### config.mk
export PLATFORM = ihp-sg13g2
export DESIGN_NAME = spi_master_tx_multi_cs
export DESIGN_NICKNAME = d
export VERILOG_FILES = /design/src/rtl/spi_master_tx_multi_cs.sv
export SDC_FILE = /design/constraint.sdc
export NUM_CORES = 1
export LEC_CHECK = 0
export ABC_AREA = 1
export BUFFER_PORTS_ARGS = -buffer_cell sg13g2_buf_2
export CORE_MARGIN = 20
export CORE_UTILIZATION = 25
export CTS_CLUSTER_SIZE = 8
export DETAILED_ROUTE_END_ITERATION = 8
export REMOVE_ABC_BUFFERS = 1
export SYNTH_ARGS = -nofsm -noshare
export SYNTH_HDL_FRONTEND = slang
export SYNTH_SLANG_ARGS = --single-unit
### constraint.sdc
create_clock -name clk_i -period 1.9 [get_ports clk_i]
set_input_delay 0.19 -clock clk_i [delete_from_list [all_inputs] [get_ports clk_i]]
set_output_delay 0.19 -clock clk_i [all_outputs]
set_load 0.05 [all_outputs]
### src/rtl/spi_master_tx_multi_cs.sv
// Transmit-only SPI master: one word per handshake, MSB first, routed to one of
// NUM_CS active-low chip selects with programmable CS setup and inactive times.
module spi_master_tx_multi_cs #(
  parameter int SPI_MODE          = 0,
  parameter int CLKS_PER_HALF_BIT = 2,
  parameter int DATA_WIDTH        = 8,
  parameter int NUM_CS            = 2,
  parameter int CS_SETUP_CLKS     = 1,
  parameter int CS_INACTIVE_CLKS  = 1,
  localparam int CS_SEL_W         = (NUM_CS > 1) ? $clog2(NUM_CS) : 1
) (
  input  logic                  clk_i,
  input  logic                  rst_i,
  input  logic [DATA_WIDTH-1:0] data_i,
  input  logic [CS_SEL_W-1:0]   cs_sel_i,
  input  logic                  data_valid_i,
  output logic                  data_ready_o,
  output logic                  busy_o,
  output logic                  spi_clk_o,
  output logic                  spi_mosi_o,
  output logic [NUM_CS-1:0]     spi_cs_o,
  output logic [1:0]            fsm_state_o
);

  localparam logic CPOL   = 1'((SPI_MODE >> 1) & 1);
  localparam logic CPHA   = 1'(SPI_MODE & 1);
  localparam int   HALF_W = $clog2(CLKS_PER_HALF_BIT) + 1;
  localparam int   EDGE_W = $clog2(2 * DATA_WIDTH) + 1;
  localparam int   CS_MAX = (CS_SETUP_CLKS > CS_INACTIVE_CLKS) ? CS_SETUP_CLKS : CS_INACTIVE_CLKS;
  localparam int   CSC_W  = $clog2(CS_MAX + 1) + 1;

  localparam logic [HALF_W-1:0] HALF_LAST  = HALF_W'(CLKS_PER_HALF_BIT - 1);
  localparam logic [EDGE_W-1:0] EDGE_TOTAL = EDGE_W'(2 * DATA_WIDTH);
  localparam logic [EDGE_W-1:0] EDGE_LAST  = EDGE_W'(2 * DATA_WIDTH - 1);
  localparam logic [CSC_W-1:0]  SETUP_LAST = CSC_W'(CS_SETUP_CLKS - 1);
  localparam logic [CSC_W-1:0]  INACT_LAST = CSC_W'(CS_INACTIVE_CLKS - 1);

  typedef enum logic [1:0] {
    ST_IDLE     = 2'd0,
    ST_SETUP    = 2'd1,
    ST_TRANSFER = 2'd2,
    ST_INACTIVE = 2'd3
  } state_t;

  state_t                state, state_nxt;
  logic [DATA_WIDTH-1:0] shreg, shreg_nxt;
  logic [HALF_W-1:0]     half_cnt, half_cnt_nxt;
  logic [EDGE_W-1:0]     edge_cnt, edge_cnt_nxt;
  logic [CSC_W-1:0]      cs_cnt, cs_cnt_nxt;
  logic [NUM_CS-1:0]     cs_nxt;
  logic                  sclk_nxt, mosi_nxt, ready_nxt, busy_nxt;
  logic                  sel_ok, shift_now;

  // Handshake: a word transfers on any posedge where data_valid_i and
  // data_ready_o are both high; ready is only high in IDLE, so valid asserted
  // while busy is simply left pending until the block returns to IDLE.
  assign sel_ok      = (32'(cs_sel_i) < NUM_CS);
  assign fsm_state_o = state;

  // Next bit goes out on trailing edges for CPHA=0 (except the final one) and on
  // leading edges after the first for CPHA=1; edge_cnt is even on leading edges.
  assign shift_now = (CPHA == 1'b0) ? (edge_cnt[0] && (edge_cnt != EDGE_LAST))
                                    : (!edge_cnt[0] && (edge_cnt != '0));

  always_comb begin
    state_nxt    = state;
    shreg_nxt    = shreg;
    half_cnt_nxt = half_cnt;
    edge_cnt_nxt = edge_cnt;
    cs_cnt_nxt   = cs_cnt;
    cs_nxt       = spi_cs_o;
    sclk_nxt     = spi_clk_o;
    mosi_nxt     = spi_mosi_o;
    ready_nxt    = data_ready_o;
    busy_nxt     = busy_o;
    case (state)
      ST_IDLE: begin
        ready_nxt = 1'b1;
        busy_nxt  = 1'b0;
        if (data_valid_i && sel_ok) begin
          shreg_nxt    = data_i;
          cs_nxt       = ~(NUM_CS'(1) << cs_sel_i);
          mosi_nxt     = data_i[DATA_WIDTH-1];
          ready_nxt    = 1'b0;
          busy_nxt     = 1'b1;
          cs_cnt_nxt   = '0;
          half_cnt_nxt = '0;
          edge_cnt_nxt = '0;
          state_nxt    = (CS_SETUP_CLKS == 0) ? ST_TRANSFER : ST_SETUP;
        end
      end
      ST_SETUP: begin
        if (cs_cnt == SETUP_LAST) state_nxt = ST_TRANSFER;
        else                      cs_cnt_nxt = cs_cnt + CSC_W'(1);
      end
      ST_TRANSFER: begin
        if (half_cnt != '0) begin
          half_cnt_nxt = half_cnt - HALF_W'(1);
        end else if (edge_cnt == EDGE_TOTAL) begin
          cs_nxt     = '1;
          mosi_nxt   = 1'b0;
          cs_cnt_nxt = '0;
          if (CS_INACTIVE_CLKS == 0) begin
            state_nxt = ST_IDLE;
            ready_nxt = 1'b1;
            busy_nxt  = 1'b0;
          end else begin
            state_nxt = ST_INACTIVE;
          end
        end else begin
          sclk_nxt     = ~spi_clk_o;
          half_cnt_nxt = HALF_LAST;
          edge_cnt_nxt = edge_cnt + EDGE_W'(1);
          if (shift_now) begin
            mosi_nxt  = shreg[DATA_WIDTH-2];
            shreg_nxt = {shreg[DATA_WIDTH-2:0], 1'b0};
          end
        end
      end
      ST_INACTIVE: begin
        if (cs_cnt == INACT_LAST) begin
          state_nxt = ST_IDLE;
          ready_nxt = 1'b1;
          busy_nxt  = 1'b0;
        end else begin
          cs_cnt_nxt = cs_cnt + CSC_W'(1);
        end
      end
      default: begin
        state_nxt = ST_IDLE;
        cs_nxt    = '1;
        sclk_nxt  = CPOL;
        mosi_nxt  = 1'b0;
        ready_nxt = 1'b1;
        busy_nxt  = 1'b0;
      end
    endcase
  end

  always_ff @(posedge clk_i or negedge rst_i) begin
    if (!rst_i) begin
      state        <= ST_IDLE;
      shreg        <= '0;
      half_cnt     <= '0;
      edge_cnt     <= '0;
      cs_cnt       <= '0;
      spi_cs_o     <= '1;
      spi_clk_o    <= CPOL;
      spi_mosi_o   <= 1'b0;
      data_ready_o <= 1'b1;
      busy_o       <= 1'b0;
    end else begin
      state        <= state_nxt;
      shreg        <= shreg_nxt;
      half_cnt     <= half_cnt_nxt;
      edge_cnt     <= edge_cnt_nxt;
      cs_cnt       <= cs_cnt_nxt;
      spi_cs_o     <= cs_nxt;
      spi_clk_o    <= sclk_nxt;
      spi_mosi_o   <= mosi_nxt;
      data_ready_o <= ready_nxt;
      busy_o       <= busy_nxt;
    end
  end

endmodule

### ihp-sg13g2_excerpts/config.mk
# From ihp-sg13g2/config.mk (excerpt)
# The design's config.mk overrides what is set with ?=.
export DONT_USE_CELLS += \
sg13g2_lgcp_1 \
sg13g2_sighold \
sg13g2_slgcp_1 \
sg13g2_dfrbp_2
export MIN_ROUTING_LAYER    ?= Metal2
export MAX_ROUTING_LAYER    ?= Metal5
### ihp-sg13g2_excerpts/tech.lef
# From ihp-sg13g2/lef/sg13g2_tech.lef (excerpt)
LAYER Metal2
  TYPE ROUTING ;
  DIRECTION VERTICAL ;
  PITCH 0.48 ;
  WIDTH 0.20 ;
END Metal2
LAYER Metal3
  TYPE ROUTING ;
  DIRECTION HORIZONTAL ;
  PITCH 0.42 ;
  WIDTH 0.20 ;
END Metal3
LAYER Metal4
  TYPE ROUTING ;
  DIRECTION VERTICAL ;
  PITCH 0.48 ;
  WIDTH 0.20 ;
END Metal4
LAYER Metal5
  TYPE ROUTING ;
  DIRECTION HORIZONTAL ;
  PITCH 0.42 ;
  WIDTH 0.20 ;
END Metal5
# From ihp-sg13g2/lef/sg13g2_stdcell.lef (excerpt)
SITE CoreSite
  CLASS CORE ;
  SIZE 0.48 BY 3.78 ;
END CoreSite
### ihp-sg13g2_excerpts/setRC.tcl
# From ihp-sg13g2/setRC.tcl (excerpt)
# kohm/um and pF/um, for estimates until the routed wires are extracted.
set_layer_rc -layer Metal2 -resistance 2.53519E-03 -capacitance 1.69121E-04
set_layer_rc -layer Metal3 -resistance 1.54329E-03 -capacitance 1.82832E-04
set_layer_rc -layer Metal4 -resistance 6.31424E-04 -capacitance 1.66454E-04
set_layer_rc -layer Metal5 -resistance 6.84051E-04 -capacitance 8.57431E-05
set_wire_rc -signal -resistance 2.07259E-03 -capacitance 1.73072E-04
set_wire_rc -clock -resistance 2.48603E-03 -capacitance 1.44812E-04
### ihp-sg13g2_excerpts/cells.lib
/* An excerpt, not the whole library; the values are those that the flow read. It holds, for a
   selection of cell families, the type with the most instances after synthesis of the first run. It
   also covers part of the worst setup path after layout of the first run. Delay tables are given
   for some arcs of that path. Other cells, attributes and tables are omitted. */
/* ihp-sg13g2/lib/sg13g2_stdcell_typ_1p20V_25C.lib */
library (sg13g2_stdcell_typ_1p20V_25C) {
  delay_model : table_lookup;
  capacitive_load_unit (1,pf);
  leakage_power_unit : "1pW";
  time_unit : "1ns";
  voltage_unit : "1V";
  input_threshold_pct_fall : 50;
  input_threshold_pct_rise : 50;
  nom_temperature : 25;
  nom_voltage : 1.2;
  output_threshold_pct_fall : 50;
  output_threshold_pct_rise : 50;
  slew_lower_threshold_pct_fall : 20;
  slew_lower_threshold_pct_rise : 20;
  slew_upper_threshold_pct_fall : 80;
  slew_upper_threshold_pct_rise : 80;
  operating_conditions (sg13g2_stdcell_typ_1p20V_25C) {
    process : 1;
    temperature : 25;
    voltage : 1.2;
  }
  lu_table_template (TIMING_DELAY_7x7ds1) {
    variable_1 : input_net_transition;
    variable_2 : total_output_net_capacitance;
  }
  cell (sg13g2_dfrbpq_1) {
    area : 48.9888;
    cell_leakage_power : 510.516;
    pin (Q) {
      direction : "output";
      function : "IQ";
      timing () {
        related_pin : "CLK";
        timing_sense : non_unate;
        timing_type : rising_edge;
        cell_rise (TIMING_DELAY_7x7ds1) {
          index_1 ("0.0186, 0.0966, 0.174, 0.3294, 0.6408, 1.263, 2.5074");
          index_2 ("0.001, 0.0234, 0.039, 0.0648, 0.108, 0.18, 0.3");
          values ( \
            "0.156312, 0.221556, 0.264872, 0.336742, 0.456284, 0.655461, 0.98727", \
            "0.193883, 0.259702, 0.303134, 0.374646, 0.494267, 0.693571, 1.02603", \
            "0.219552, 0.28525, 0.328671, 0.400172, 0.519756, 0.718981, 1.05283", \
            "0.258003, 0.323679, 0.367198, 0.438686, 0.558207, 0.75734, 1.0894", \
            "0.313349, 0.378983, 0.422406, 0.494019, 0.613563, 0.812697, 1.14462", \
            "0.389671, 0.455303, 0.498808, 0.570266, 0.689911, 0.889149, 1.22102", \
            "0.492522, 0.55849, 0.601935, 0.673454, 0.793027, 0.992345, 1.32417" \
          );
        }
      }
    }
    pin (CLK) {
      direction : "input";
      capacitance : 0.00276968;
      rise_capacitance : 0.00296935;
      fall_capacitance : 0.00253673;
    }
    pin (D) {
      direction : "input";
      capacitance : 0.00141962;
      rise_capacitance : 0.00140953;
      fall_capacitance : 0.00142972;
    }
    pin (RESET_B) {
      direction : "input";
      capacitance : 0.00508666;
      rise_capacitance : 0.00509659;
      fall_capacitance : 0.00507838;
    }
    ff (IQ,IQN) {
      clear : "RESET_B'";
      clocked_on : "CLK";
      next_state : "D";
    }
  }
  cell (sg13g2_inv_1) {
    area : 5.4432;
    cell_leakage_power : 63.0032;
    pin (Y) {
      direction : "output";
      function : "!(A)";
    }
    pin (A) {
      direction : "input";
      capacitance : 0.00286745;
      rise_capacitance : 0.0029192;
      fall_capacitance : 0.00281571;
    }
  }
  cell (sg13g2_nand2_1) {
    area : 7.2576;
    cell_leakage_power : 81.2456;
    pin (Y) {
      direction : "output";
      function : "!(A*B)";
    }
    pin (A) {
      direction : "input";
      capacitance : 0.00288593;
      rise_capacitance : 0.00292764;
      fall_capacitance : 0.00284422;
    }
    pin (B) {
      direction : "input";
      capacitance : 0.00297812;
      rise_capacitance : 0.00309603;
      fall_capacitance : 0.0028602;
    }
  }
  cell (sg13g2_nand2_2) {
    area : 10.8864;
    pin (Y) {
      direction : "output";
      function : "!(A*B)";
      timing () {
        related_pin : "B";
        timing_sense : negative_unate;
        timing_type : combinational;
        cell_fall (TIMING_DELAY_7x7ds1) {
          index_1 ("0.0186, 0.0966, 0.174, 0.3294, 0.6408, 1.263, 2.5074");
          index_2 ("0.001, 0.0468, 0.078, 0.1296, 0.216, 0.36, 0.6");
          values ( \
            "0.0335398, 0.133185, 0.199677, 0.309473, 0.493418, 0.799786, 1.31017", \
            "0.0573555, 0.170153, 0.237361, 0.347459, 0.53152, 0.838136, 1.34871", \
            "0.0707263, 0.201703, 0.271956, 0.383336, 0.567648, 0.874229, 1.38559", \
            "0.0874377, 0.253501, 0.332187, 0.450887, 0.638709, 0.946017, 1.45676", \
            "0.109149, 0.33448, 0.431088, 0.567201, 0.771483, 1.08904, 1.60204", \
            "0.141235, 0.454795, 0.580609, 0.752435, 0.993675, 1.34648, 1.8855", \
            "0.190172, 0.620193, 0.797667, 1.02807, 1.33693, 1.76615, 2.37824" \
          );
        }
      }
    }
    pin (A) {
      direction : "input";
      capacitance : 0.00559162;
      rise_capacitance : 0.00568422;
      fall_capacitance : 0.00549903;
    }
    pin (B) {
      direction : "input";
      capacitance : 0.00571313;
      rise_capacitance : 0.00595231;
      fall_capacitance : 0.00547395;
    }
  }
  cell (sg13g2_nor2_1) {
    area : 7.2576;
    cell_leakage_power : 82.9235;
    pin (Y) {
      direction : "output";
      function : "!(A+B)";
    }
    pin (A) {
      direction : "input";
      capacitance : 0.00304068;
      rise_capacitance : 0.00301218;
      fall_capacitance : 0.00306918;
    }
    pin (B) {
      direction : "input";
      capacitance : 0.00291906;
      rise_capacitance : 0.00299277;
      fall_capacitance : 0.00284534;
    }
  }
  cell (sg13g2_o21ai_1) {
    area : 9.072;
    cell_leakage_power : 126.64;
    pin (Y) {
      direction : "output";
      function : "!((A1+A2)*B1)";
    }
    pin (A1) {
      direction : "input";
      capacitance : 0.00337155;
      rise_capacitance : 0.00346418;
      fall_capacitance : 0.00327892;
    }
    pin (A2) {
      direction : "input";
      capacitance : 0.0033406;
      rise_capacitance : 0.00352754;
      fall_capacitance : 0.00315366;
    }
    pin (B1) {
      direction : "input";
      capacitance : 0.00320963;
      rise_capacitance : 0.00329962;
      fall_capacitance : 0.00311964;
    }
  }
}
**Word-level counts from Yosys, hierarchy flattened**

Index checks and enable logic that the tools add are counted.

- Register bits: 24
- Latch bits: 0
- RAM bits: 0
- Memory bits (read-only): 0
- Output and inout bits: 8
- Memories kept: 0

- Add/sub/neg operators: 3
- $mul: 0
- Div/mod/pow operators: 0
- Order comparisons: 0
- Equality and inequality tests: 15
- Shifts and indexed selects: 1
- Multiplexer cells: 36
- Bitwise gates (word level): 4
- Reduce and logical (&&, ||, !) cells: 16

Operators by type and width:

| kind | number |
|---|---|
| 7-bit two-way mux | 4 |
| 2-bit two-way mux | 12 |
| 2-bit != test (second input constant) | 8 |
| 4-bit AND reduction | 4 |
| 5-bit two-way mux | 3 |
| 7-bit case mux with 2 select lines | 1 |
| 5-bit case mux with 2 select lines | 1 |
| 5-bit AND reduction | 2 |
| 1-bit two-way mux | 8 |
| 2-bit case mux with 2 select lines | 2 |
| 2-bit case mux with 4 select lines | 1 |
| 3-bit != test (second input constant) | 2 |
| 1-bit case mux with 2 select lines | 3 |
| 2-bit case mux with 3 select lines | 1 |
| 3-bit AND reduction | 2 |
| 2-bit nonzero test | 3 |
| 5-bit by 1-bit adder with 5-bit output (second input constant) | 1 |
| 5-bit equality test (second input constant) | 1 |
| 5-bit by 4-bit != test with 1-bit output (second input constant) | 1 |
| 2-bit equality test (second input constant) | 2 |
| 2-bit logical NOT | 2 |
| 1-bit inverter | 3 |
| 2-bit by 1-bit adder with 2-bit output (second input constant) | 1 |
| 2-bit by 1-bit equality test with 1-bit output (second input constant) | 1 |
| 6 further kinds | 6 |

**Logic depth before layout (Yosys ltp)**

Gate-level depths: netlist of the first run.

- Depth in word-level cells: 6
- Gate-level depth with buffers: 8
- Depth with buffers taken out: 8

**Worst setup path after synthesis of the first run**

No wires, ideal clock.

- Path type: reg2reg
- Start: reg state[0] (netlist: fsm_state_o[0])
- End: reg shreg[1]
- Library setup time: 118 ps
- Arrival: 905 ps
- Required time: 1782 ps
- Setup slack: 876 ps
- Cell stages (with the launch flop): 9
- Clock period less this slack: 1024 ps
- Cell sequence: dfrbpq_1 -> inv_4 -> nand2_2 -> nor2_1 -> nor3_2 -> nand2_2 -> nand2_2 -> nand2_1 -> nand2_1

- Cells in the longest elaborated chain, start to end: 3
- Elaborated cells on any way between the ends: 9

RTL lines:

| element | RTL line | text |
|---|---|---|
| start, declared | 45 | `state_t state, state_nxt;` |
| start signal, assigned | 153 | `state <= state_nxt;` |
| 2-bit equality test or 2-bit logical NOT (tied branches) | 76 | `case (state)` |
| 2-bit != test (no line) or 2-bit nonzero test (tied branches) | n/a |  |
| 5-bit AND reduction (no line) | n/a |  |
| end signal, assigned | 154 | `shreg <= shreg_nxt;` |
| end, declared | 46 | `logic [DATA_WIDTH-1:0] shreg, shreg_nxt;` |

Parallel ways exist; a longest one is shown, timed or not.
A chain may end at the register's enable or synchronous reset.

**Worst setup path in the final report of the first run**

- Start: reg state[1] (netlist: fsm_state_o[1])
- End: reg shreg[4]

The elaborated chain is that of the path after synthesis.

**Use of the excerpt's cells after synthesis of the first run**

Instances and area:

| cell | number | total area (um^2) |
|---|---|---|
| nand2_1 | 37 | 268.5 |
| dfrbpq_1 | 24 | 1175.7 |
| inv_1 | 17 | 92.5 |
| o21ai_1 | 11 | 99.8 |
| nor2_1 | 11 | 79.8 |
| nand2_2 | 4 | 43.5 |
| other types (14) | 41 | 453.6 |
| all cells | 145 | 2213.6 |

**Cell delays on the worst setup path of the routed design of the first run**

With extracted wires. A load is pins plus wire; the timer also models wire resistance, so a delay can differ from the table's value at that load.

- Path type: reg2reg
- Clock arrival at the launching flip-flop: 0.1894 ns

Arc by arc:

| cell | timing arc | edges | input wire delay (ns) | input slew (ns) | fanout | load capacitance (pF) | cell delay (ns) | output arrival (ns) |
|---|---|---|---|---|---|---|---|---|
| dfrbpq_1 | CLK -> Q | rise -> rise | 0.0000 | 0.0435 | 6 | 0.0278 | 0.2457 | 0.4351 |
| nand2_2 | B -> Y | rise -> fall | 0.0001 | 0.1184 | 7 | 0.0327 | 0.1423 | 0.5775 |
| nor2_1 | B -> Y | fall -> rise | 0.0002 | 0.1153 | 3 | 0.0145 | 0.1516 | 0.7293 |
| nor3_2 | B -> Y | rise -> fall | 0.0001 | 0.1446 | 2 | 0.0108 | 0.0807 | 0.8101 |
| nand2_2 | A -> Y | fall -> rise | 0.0000 | 0.0541 | 6 | 0.0216 | 0.0634 | 0.8735 |
| buf_1 | A -> X | rise -> rise | 0.0002 | 0.0713 | 5 | 0.0204 | 0.1294 | 1.0031 |
| nand2_2 | A -> Y | rise -> fall | 0.0001 | 0.0909 | 6 | 0.0224 | 0.1029 | 1.1062 |
| nand2_1 | A -> Y | fall -> rise | 0.0001 | 0.0883 | 1 | 0.0035 | 0.0508 | 1.1571 |
| nand2_1 | A -> Y | rise -> fall | 0.0000 | 0.0383 | 1 | 0.0040 | 0.0491 | 1.2062 |

- Arrival: 1.2063 ns
- Required time: 1.9744 ns
- Setup slack: 0.7681 ns

==> results of run 1 <==
power by group through the flow:
stage          Clock (mW)  Combinational [mW]  Sequential [mW]
2_1_floorplan           0               0.496             1.11
3_3_place_gp            0               0.749             1.06
3_5_place_dp            0               0.755             1.05
4_1_cts             0.206               0.754             1.05
5_1_grt             0.222               0.830             1.06
6_report            0.201               0.744             1.04
registers in the layout, summed over array words and instances, names as in the netlist:
| name | flops |
|---|---|
| half_cnt | 2 |
| spi_cs_o | 2 |
| fsm_state_o | 2 |
| cs_cnt | 2 |
| spi_clk_o | 1 |
| shreg | 7 |
| data_ready_o | 1 |
| busy_o | 1 |
| edge_cnt | 5 |
| spi_mosi_o | 1 |
worst max path at each step:
stage | start | end | slack, ns | cells after the start
after floorplan | fsm_state_o[1] | edge_cnt[1] | 0.71 | 6
after global placement | fsm_state_o[1] | shreg[6] | 0.78 | 8
after detailed placement | fsm_state_o[1] | shreg[4] | 0.76 | 8
after CTS | fsm_state_o[0] | shreg[1] | 0.75 | 9
after global routing | fsm_state_o[1] | shreg[4] | 0.65 | 8
final | fsm_state_o[1] | shreg[4] | 0.77 | 8
stage by stage:
stage	std cells	hold WS (ns)
6_report	173	0.147
4_1_cts	173	0.143
2_1_floorplan	143	0.268
3_5_place_dp	168	0.270
3_3_place_gp	168	0.269
5_1_grt	173	0.148
Yosys cell counts (all sizes together):
| library cell | n | area share (%) |
|---|---|---|
| xor2 | 1 | 0.66 |
| dfrbpq | 24 | 53 |
| buf | 2 | 0.74 |
| inv | 18 | 4.7 |
| nand2b | 2 | 0.82 |
| a21oi | 6 | 2.5 |
| nand3 | 14 | 5.7 |
| mux2 | 6 | 4.9 |
| nand3b | 1 | 0.57 |
| nor3 | 1 | 0.74 |
| nor2 | 13 | 4.6 |
| o21ai | 11 | 4.5 |
| nand4 | 2 | 0.98 |
| nand2 | 41 | 14 |
| nor2b | 3 | 1.4 |
cells by family (layout without fill, tap and decap cells):
| family | Yosys count | in the layout |
|---|---|---|
| xor+xnor | 1 | 1 |
| flops | 24 | 24 |
| simple gates | 77 | 77 |
| compound gates | 17 | 17 |
| mux | 6 | 6 |
| buf+inv | 20 | 48 |
critical path: cells and delay by family (launching register included):
kind / cells / cell delay (ns)
simple gates: 7 / 0.63
flops: 1 / 0.25
buf+inv: 1 / 0.13
metal layers:
layer / up-vias / global-route usage [%] / routed length (um)
Metal2: 427 / 7.22 / 1920
Metal5: - / 0 / 0
Metal4: 0 / 0 / 21
Metal3: 6 / 4.86 / 1650
Metal1: 544 / - / -
placed cells by master (no fill, tap or decap), types with 4 or more instances in the layout:
cell,n
nand2_1,37
dfrbpq_1,24
mux2_1,6
buf_2,19
nor2_1,11
nand3_1,14
buf_4,5
buf_1,6
a21oi_1,6
inv_1,17
o21ai_1,11
nand2_2,4
area by class of cell:
type                            instances  area [um^2]
Sequential cell                        24         1180
Inverter                               18          103
Multi-Input combinational cell        101          918
Fill cell                             572         6010
Clock buffer                            5         72.6
Timing Repair Buffer                   25          216
==> out/results.ini, run 1 <==
[critical_path]
critPathSlowestCell = dfrbpq_1
path_max_fanout = 7
critPathArrivalTime_ns = 1.21
crit_top_cell = nand2_2
reg2reg_depth = 8
cp-start-kind = flop
required_ns = 1.97
reg2reg_slack_ns = 0.77
path_class = flop to flop
cp-end-kind = flop
critPathMaxStageDelay_ns = 0.25
r2r_end = shreg[4]
reg2reg_from = fsm_state_o[1]
crit_chain = nand2_2 -> nor2_1 -> nor3_2 -> nand2_2 -> buf_1 -> nand2_2 -> nand2_1 -> nand2_1

[min_path]
worstHoldStart = cs_sel_i
hold_path_end = spi_cs_o[0]
hp-class = input port to flop
hold_path_depth = 2

[job]
max_cap_violations = 0

[synthesis]
synth_mux_area_share_pct = 4.92
yosysSeqAreaShare_pct = 53.1
ys_seq_elements = 24
yosysUniqueCellTypes = 20
synth_warnings = 1
synth-compound-area-share_pct = 6.97
synthCells = 145
syn_area_mm2 = 0.00221
synth_comb_area_leader = simple AND/OR/NAND/NOR gates
synthXorXnorAreaFrac_pct = 0.656
syn-mean-instance-area_um2 = 15.3
yosys.area_share.simple_pct = 28.9

[timing]
skew_ns = 0.00179
setup_ws_ns = 0.768
drv_fanout = 0
tightest_slew_ns = 0.213
layout_min_cycle_time_ns = 1.13
relSlewSlack_pct = 91.5
fmax_mhz = 883
slew_violations = 0
fin_crit_sh_pct = 59.6
hold_violations = 0
fin_tns_setup_ns = 0
setup_viol = 0
grt_setup_unrepaired = no

[die]
fp.dieH_um = 134
taps = 0
die-width_um = 134
ios = 20
core_area_mm2 = 0.00849
dieArea_mm2 = 0.0180
rows = 24
start_util_pct = 26.1

[global_routing]
grt_start_max_net_pins = 9
grt_pass1_vias = 1022
grt_pass1_wl_um = 5890
grt_use_total_pct = 2.95
grt.overflow.total = 0
grt_antenna_before_repair = 0

[final_layout]
finalCoreUtilization_pct = 29.3
syn_to_final_growth_pct = 12.3
drive_above_1_share_pct = 19.1
nets = 187
num_antenna_cells = 0
finalInstanceArea_mm2 = 0.00249

[power_and_ir_drop]
power.leakage_nw = 385
p_total_mw = 1.99
p_switching_mw = 0.649
irDropWorstVdd_mv = 5.18
combPwrFrac_pct = 37.4
p_seq_share_pct = 52.5
power_frac_clock_pct = 10.1
power_density_mw_per_mm2 = 800
internal-power_mw = 1.34
power.share.switching_pct = 32.6

[detailed_routing]
viasPerCell = 5.65
wirelength_um = 3590
wire_per_inst_um = 20.7
ant_nets = 0
dr_total_vias = 977
first_pass_iters = 4
drcViolationCount = 0
drt_iter0_markers = 27

[clock_tree]
cts_resized = 0
cts.clk_slew.worst_paths_ns = 0.04
htree_num_levels = 2
cts_sinks = 24
cts_setup_buffers = 0
cts-root-buf = buf_4
cts_tree = done
cts.path.max_buffers = 2
hold_buffers = 0
worstSkewPairLatency_ns = 0.19
cts_inserted_buffers = 5

[placement]
place_congestion = 0.506
portBuffers = 19
post_dp_cell_area_mm2 = 0.00241
place_hpwl_um = 2930
dp_slack_ns = 0.758

[outcome]
status = finished clean

Note: power is estimated with default switching activity, not from simulation.
==> inputs of run 2 (changes only) <==
==> constraint.sdc (replaced) <==
create_clock -name clk_i -period 1.1 [get_ports clk_i]
set_input_delay 0.11 -clock clk_i [delete_from_list [all_inputs] [get_ports clk_i]]
set_output_delay 0.11 -clock clk_i [all_outputs]
set_load 0.05 [all_outputs]
==> run 2 against run 1 <==
Effect of this change:
- final cell count increased by 3.5%
- power increased by 75%
- combinational power increased by 79%
- first-iteration DRC count decreased by 22%
- count of clock-buffer cells in the layout unchanged
- clock skew increased by 0.0011 ns
- flip-flop and latch count unchanged
- die area unchanged
- maximum frequency increased by 12%
- utilization increased by 0.56 points
- routed wire length increased by 4.8%
- hold slack got worse by 0.079 ns
- critical endpoint is now shreg[2]
- largest power group unchanged
==> out/results.ini, run 2 (synthesis results as in run 1) <==
[clock_tree]
cts_tree = done
cts-root-buf = buf_4
cts.path.max_buffers = 2
cts.clk_slew.worst_paths_ns = 0.04
cts_resized = 0
cts_sinks = 24
cts_setup_buffers = 0
htree_num_levels = 2
cts_inserted_buffers = 5
worstSkewPairLatency_ns = 0.19
hold_buffers = 0

[final_layout]
final_common_cell = nand2_1
num_antenna_cells = 0
finalCoreUtilization_pct = 29.8
finalInstanceArea_mm2 = 0.00253
largest_reg_flops = 7
syn_to_final_growth_pct = 14.4
stdcell_count = 179
final_cell_mix = nand2_1 (37), dfrbpq_1 (24), buf_2 (19)
reg.largest.list = shreg: 7 flops, edge_cnt: 5 flops
regMostFlops = shreg
fill_cells = 588
drive_above_1_share_pct = 19.0
nets = 193

[detailed_routing]
wl_metal2_um = 2030
top_layer_used = Metal4
wirelength_um = 3760
drcViolationCount = 0
ant_nets = 0
metal3_length_um = 1680
viasPerCell = 5.56
dr_total_vias = 995
wire_per_inst_um = 21.0
first_pass_iters = 4
metal4WireLength_um = 49
drt_iter0_markers = 21

[die]
ios = 20
core_area_mm2 = 0.00849
dieArea_mm2 = 0.0180
start_util_pct = 26.1
taps = 0
fp.dieH_um = 134
die-width_um = 134
rows = 24

[timing]
relSlewSlack_pct = 90.9
skew_ns = 0.00287
slew_violations = 0
timing.hold.ws_ns = 0.0672
tightest_slew_ns = 0.229
setup_viol = 0
fmax_mhz = 989
drv_fanout = 0
grt_setup_unrepaired = no
fin_tns_setup_ns = 0
layout_min_cycle_time_ns = 1.01
fin_crit_sh_pct = 91.9
hold_violations = 0
setup_ws_ns = 0.0890

[critical_path]
cp-start-kind = flop
critPathMaxStageDelay_ns = 0.23
path_class = flop to flop
crit_chain = inv_4 -> nand2_2 -> nor2_2 -> nor3_2 -> nand2_2 -> buf_1 -> nand3_1 -> nand2_1
cp-end-kind = flop
critPathSlowestCell = dfrbpq_1
required_ns = 1.17
critPathArrivalTime_ns = 1.08
crit_top_cell = nand2_2
path_max_fanout = 8

[placement]
place_congestion = 0.506
portBuffers = 19
post_dp_cell_area_mm2 = 0.00246
place_hpwl_um = 3070
dp_slack_ns = 0.0676
place_inst = 174

[global_routing]
grt_use_total_pct = 3.10
grt.overflow.total = 0
grt_antenna_before_repair = 0
grt_pass1_wl_um = 6210
grt_start_max_net_pins = 9
grt_pass1_vias = 1066

[power_and_ir_drop]
p_total_mw = 3.47
power.leakage_nw = 378
irDropWorstVdd_mv = 19.4
power_density_mw_per_mm2 = 1370

[outcome]
status = finished clean

[min_path]
hp-class = input port to flop

[job]
max_cap_violations = 0

## run 2: layout make-up
type                       instances  area (um^2)  share of cell area (%)
sequential                        24         1180                    46.4
multi-input combinational        101          922                    36.4
timing repair buffer              31          259                    10.2
inverter                          18          103                    4.08
clock buffer                       5         72.6                    2.87
## run 2: final timing paths
path                                startpoint          end  slack (ns)  cells after the start
worst min-delay path                  cs_sel_i  spi_cs_o[0]        0.07                      2
max in group asynchronous                rst_i  edge_cnt[1]        0.66                      2
worst min register to register       spi_clk_o    spi_clk_o        0.28                      1
min in group asynchronous                rst_i       busy_o        0.14                      1
worst max-delay path            fsm_state_o[0]     shreg[2]        0.09                      8
worst max register to register  fsm_state_o[0]     shreg[2]        0.09                      8
## run 2: where the power goes
| part | switching, mW | internal [mW] |
|---|---|---|
| Clock | 0.175 | 0.167 |
| Sequential | 0.133 | 1.66 |
| Combinational | 0.828 | 0.504 |
| Total | 1.14 | 2.34 |
## run 2: worst max-delay path: cells and delay by family, from the launching register on
kind / cells / cell delay (ns)
AND/OR/NAND/NOR: 6 / 0.49
flip-flops: 1 / 0.23
buffers and inverters: 2 / 0.17
## run 2: per-layer routing
layer   vias to the layer above  GRT usage, %
Metal1                      555             -
Metal2                      432          7.43
Metal3                        8          5.21
Metal4                        0             0
Metal5                        -             0
==> inputs of run 3 (changes only) <==
--- a/config.mk
+++ b/config.mk
@@ -5,7 +5,7 @@
 export SDC_FILE = /design/constraint.sdc
 export NUM_CORES = 1
 export LEC_CHECK = 0
-export ABC_AREA = 1
+export ABC_AREA = 0
 export BUFFER_PORTS_ARGS = -buffer_cell sg13g2_buf_2
 export CORE_MARGIN = 20
 export CORE_UTILIZATION = 25
==> run 3 against run 2 <==
Effect of this change:
- worst setup slack lost 0.019 ns
- design area up 6.1%
- clock skew about the same
- via count up 7.3%
- first-iteration DRC count is 81% higher
- critical path depth fell by 3
- critical endpoint is now shreg[4]
- largest power group unchanged
==> out/results.ini, run 3 <==
[synthesis]
yosysSeqAreaShare_pct = 50.3
yosys.area.top_type = dfrbpq_1
ys.flop_type = dfrbpq_1
synth_most_common_cell = dfrbpq_1
synth_warnings = 1
yosysTopAreaCellShare_pct = 50.3
yosysUniqueCellTypes = 30
syn-mean-instance-area_um2 = 17.7
netlist_top_cells_area = dfrbpq_1 (50%), mux2_1 (11%), o21ai_1 (4.7%)
ys_seq_elements = 24
syn_area_mm2 = 0.00234
synth_common_cells = dfrbpq_1 (24), mux2_1 (14), o21ai_1 (12)
synthCells = 132

[placement]
place_inst = 166
portBuffers = 19
place_congestion = 0.488
place_hpwl_um = 3170

[global_routing]
grt_start_max_net_pins = 9
grt_pass1_vias = 1163
grt_busiest_layer = Metal2
grt_pass1_wl_um = 6650
grtUsagemetal2_pct = 6.88
grtUsagemetal4_pct = 0
grt.metal3_usage_pct = 5.97
grt_use_total_pct = 3.20
grt.overflow.total = 0
grt_antenna_before_repair = 0

[clock_tree]
cts_tree = done
htree_num_levels = 2
worstSkewPairLatency_ns = 0.19
cts.path.max_buffers = 2
cts_inserted_buffers = 5
hold_buffers = 0
cts_sinks = 24
cts-root-buf = buf_4
cts.clk_slew.worst_paths_ns = 0.04

[die]
dieArea_mm2 = 0.0187
ios = 20
core_area_mm2 = 0.00875
die-width_um = 137
rows = 24
start_util_pct = 26.7
fp.dieH_um = 137
taps = 0

[final_layout]
nets = 185
drive_above_1_share_pct = 19.3
syn_to_final_growth_pct = 15.0
reg.largest.list = shreg: 7 flops, edge_cnt: 5 flops
stdcell_count = 171
num_antenna_cells = 0
final_cell_mix = dfrbpq_1 (24), buf_2 (22), buf_1 (17)
fill_cells = 591
finalCoreUtilization_pct = 30.7
final_common_cell = dfrbpq_1
largest_reg_flops = 7
regMostFlops = shreg

[critical_path]
cp-start-kind = flop
path_class = flop to flop
required_ns = 1.18
critPathMaxStageDelay_ns = 0.22
cp-end-kind = flop
crit_chain = buf_8 -> nand2_2 -> a221oi_1 -> buf_2 -> mux2_1
path_max_fanout = 8
path_buf_inv = 2
path_delay_family = buffers and inverters
critPathSlowestCell = dfrbpq_1
critPathArrivalTime_ns = 1.11

[detailed_routing]
viasPerCell = 6.25
dr_total_vias = 1068
drcViolationCount = 0
wire_per_inst_um = 23.5
wirelength_um = 4030
ant_nets = 0
drt_iter0_markers = 38
first_pass_iters = 4

[timing]
layout_min_cycle_time_ns = 1.03
hold_violations = 0
setup_viol = 0
fmax_mhz = 971
grt_setup_unrepaired = no
relSlewSlack_pct = 90.6
tightest_slew_ns = 0.235
fin_crit_sh_pct = 93.6
skew_ns = 0.00244
slew_violations = 0
timing.hold.ws_ns = 0.0820
drv_fanout = 0

[job]
max_cap_violations = 0

[power_and_ir_drop]
irDropWorstVdd_mv = 2.84
power.leakage_nw = 390
power_density_mw_per_mm2 = 581

[min_path]
hp-class = input port to flop

[outcome]
status = finished clean

-- run 3: changes by cell type in the layout (fill, tap and decap cells not counted), moves of 3 or more --
cell,change
a21o_1,+6
nand3_1,-8
buf_2,+3
mux2_1,+8
nand2_2,-3
nor4_1,+3
inv_1,-6
nand2_1,-27
and2_1,+3
nor2_1,-5
a221oi_1,+6
buf_1,+5
-- run 3: cell type report --
class | instances | area [um^2] | area share [%]
clock buffer | 5 | 72.6 | 2.70
timing repair buffer | 40 | 347 | 12.9
sequential | 24 | 1180 | 43.8
inverter | 11 | 59.9 | 2.23
multi-input combinational | 91 | 1030 | 38.4
-- run 3: per-stage QoR --
| step | instance area (um^2) | TNS [ns] | worst slack (ns) | power (mW) |
|---|---|---|---|---|
| after CTS | 2690 | 0 | 0.0439 | 1.57 |
| after global routing | 2690 | 0 | 0.00436 | 1.60 |
| after detailed placement | 2610 | 0 | 0.0710 | 1.23 |
| after global placement | 2610 | 0 | 0.0855 | 1.23 |
| final | 2690 | 0 | 0.0704 | 1.56 |
| after floorplan | 2270 | -3.55 | -0.337 | 1.20 |
-- run 3: worst paths after layout --
check | endpoint | depth (start not counted) | from | slack [ns]
min in group asynchronous | half_cnt[1] | 1 | rst_i | 0.14
setup / recovery | shreg[4] | 5 | fsm_state_o[1] | 0.07
max in group asynchronous | data_ready_o | 2 | rst_i | 0.66
hold reg to reg | spi_clk_o | 1 | spi_clk_o | 0.29
setup reg to reg | shreg[4] | 5 | fsm_state_o[1] | 0.07
hold / removal | spi_cs_o[1] | 3 | cs_sel_i | 0.08
-- run 3: worst register-to-register path: stages, from the launching register on --
cell and delay [ns]:
dfrbpq_1 0.22, buf_8 0.10, nand2_2 0.08, a221oi_1 0.16, buf_2 0.17, mux2_1 0.18
-- run 3: per-layer routing --
layer	wire [um]	share of wire, %
Metal5	33	0.82
Metal2	1820	45
Metal3	2040	51
Metal4	132	3.3
-- run 3: cell families after synthesis --
kind of cell / count (synthesis) / synth area share (%)
multiplexers: 14 / 10.9
AND/OR/NAND/NOR: 46 / 18.4
buffers and inverters: 17 / 5.51
AO/OA/AOI/OAI: 29 / 13.7
XOR/XNOR: 2 / 1.24
flip-flops: 24 / 50.3
-- run 3: repair_timing --
action / in CTS / in global routing
setup endpoints to repair: 0 / 1
resized for setup: 0 / 1
setup buffers: 0 / 0
hold endpoints to repair: 0 / 0
-- run 3: power breakdown --
part           internal [mW]  switching, mW
combinational         0.0203         0.0322
sequential              1.16        0.00148
clock                  0.167          0.176
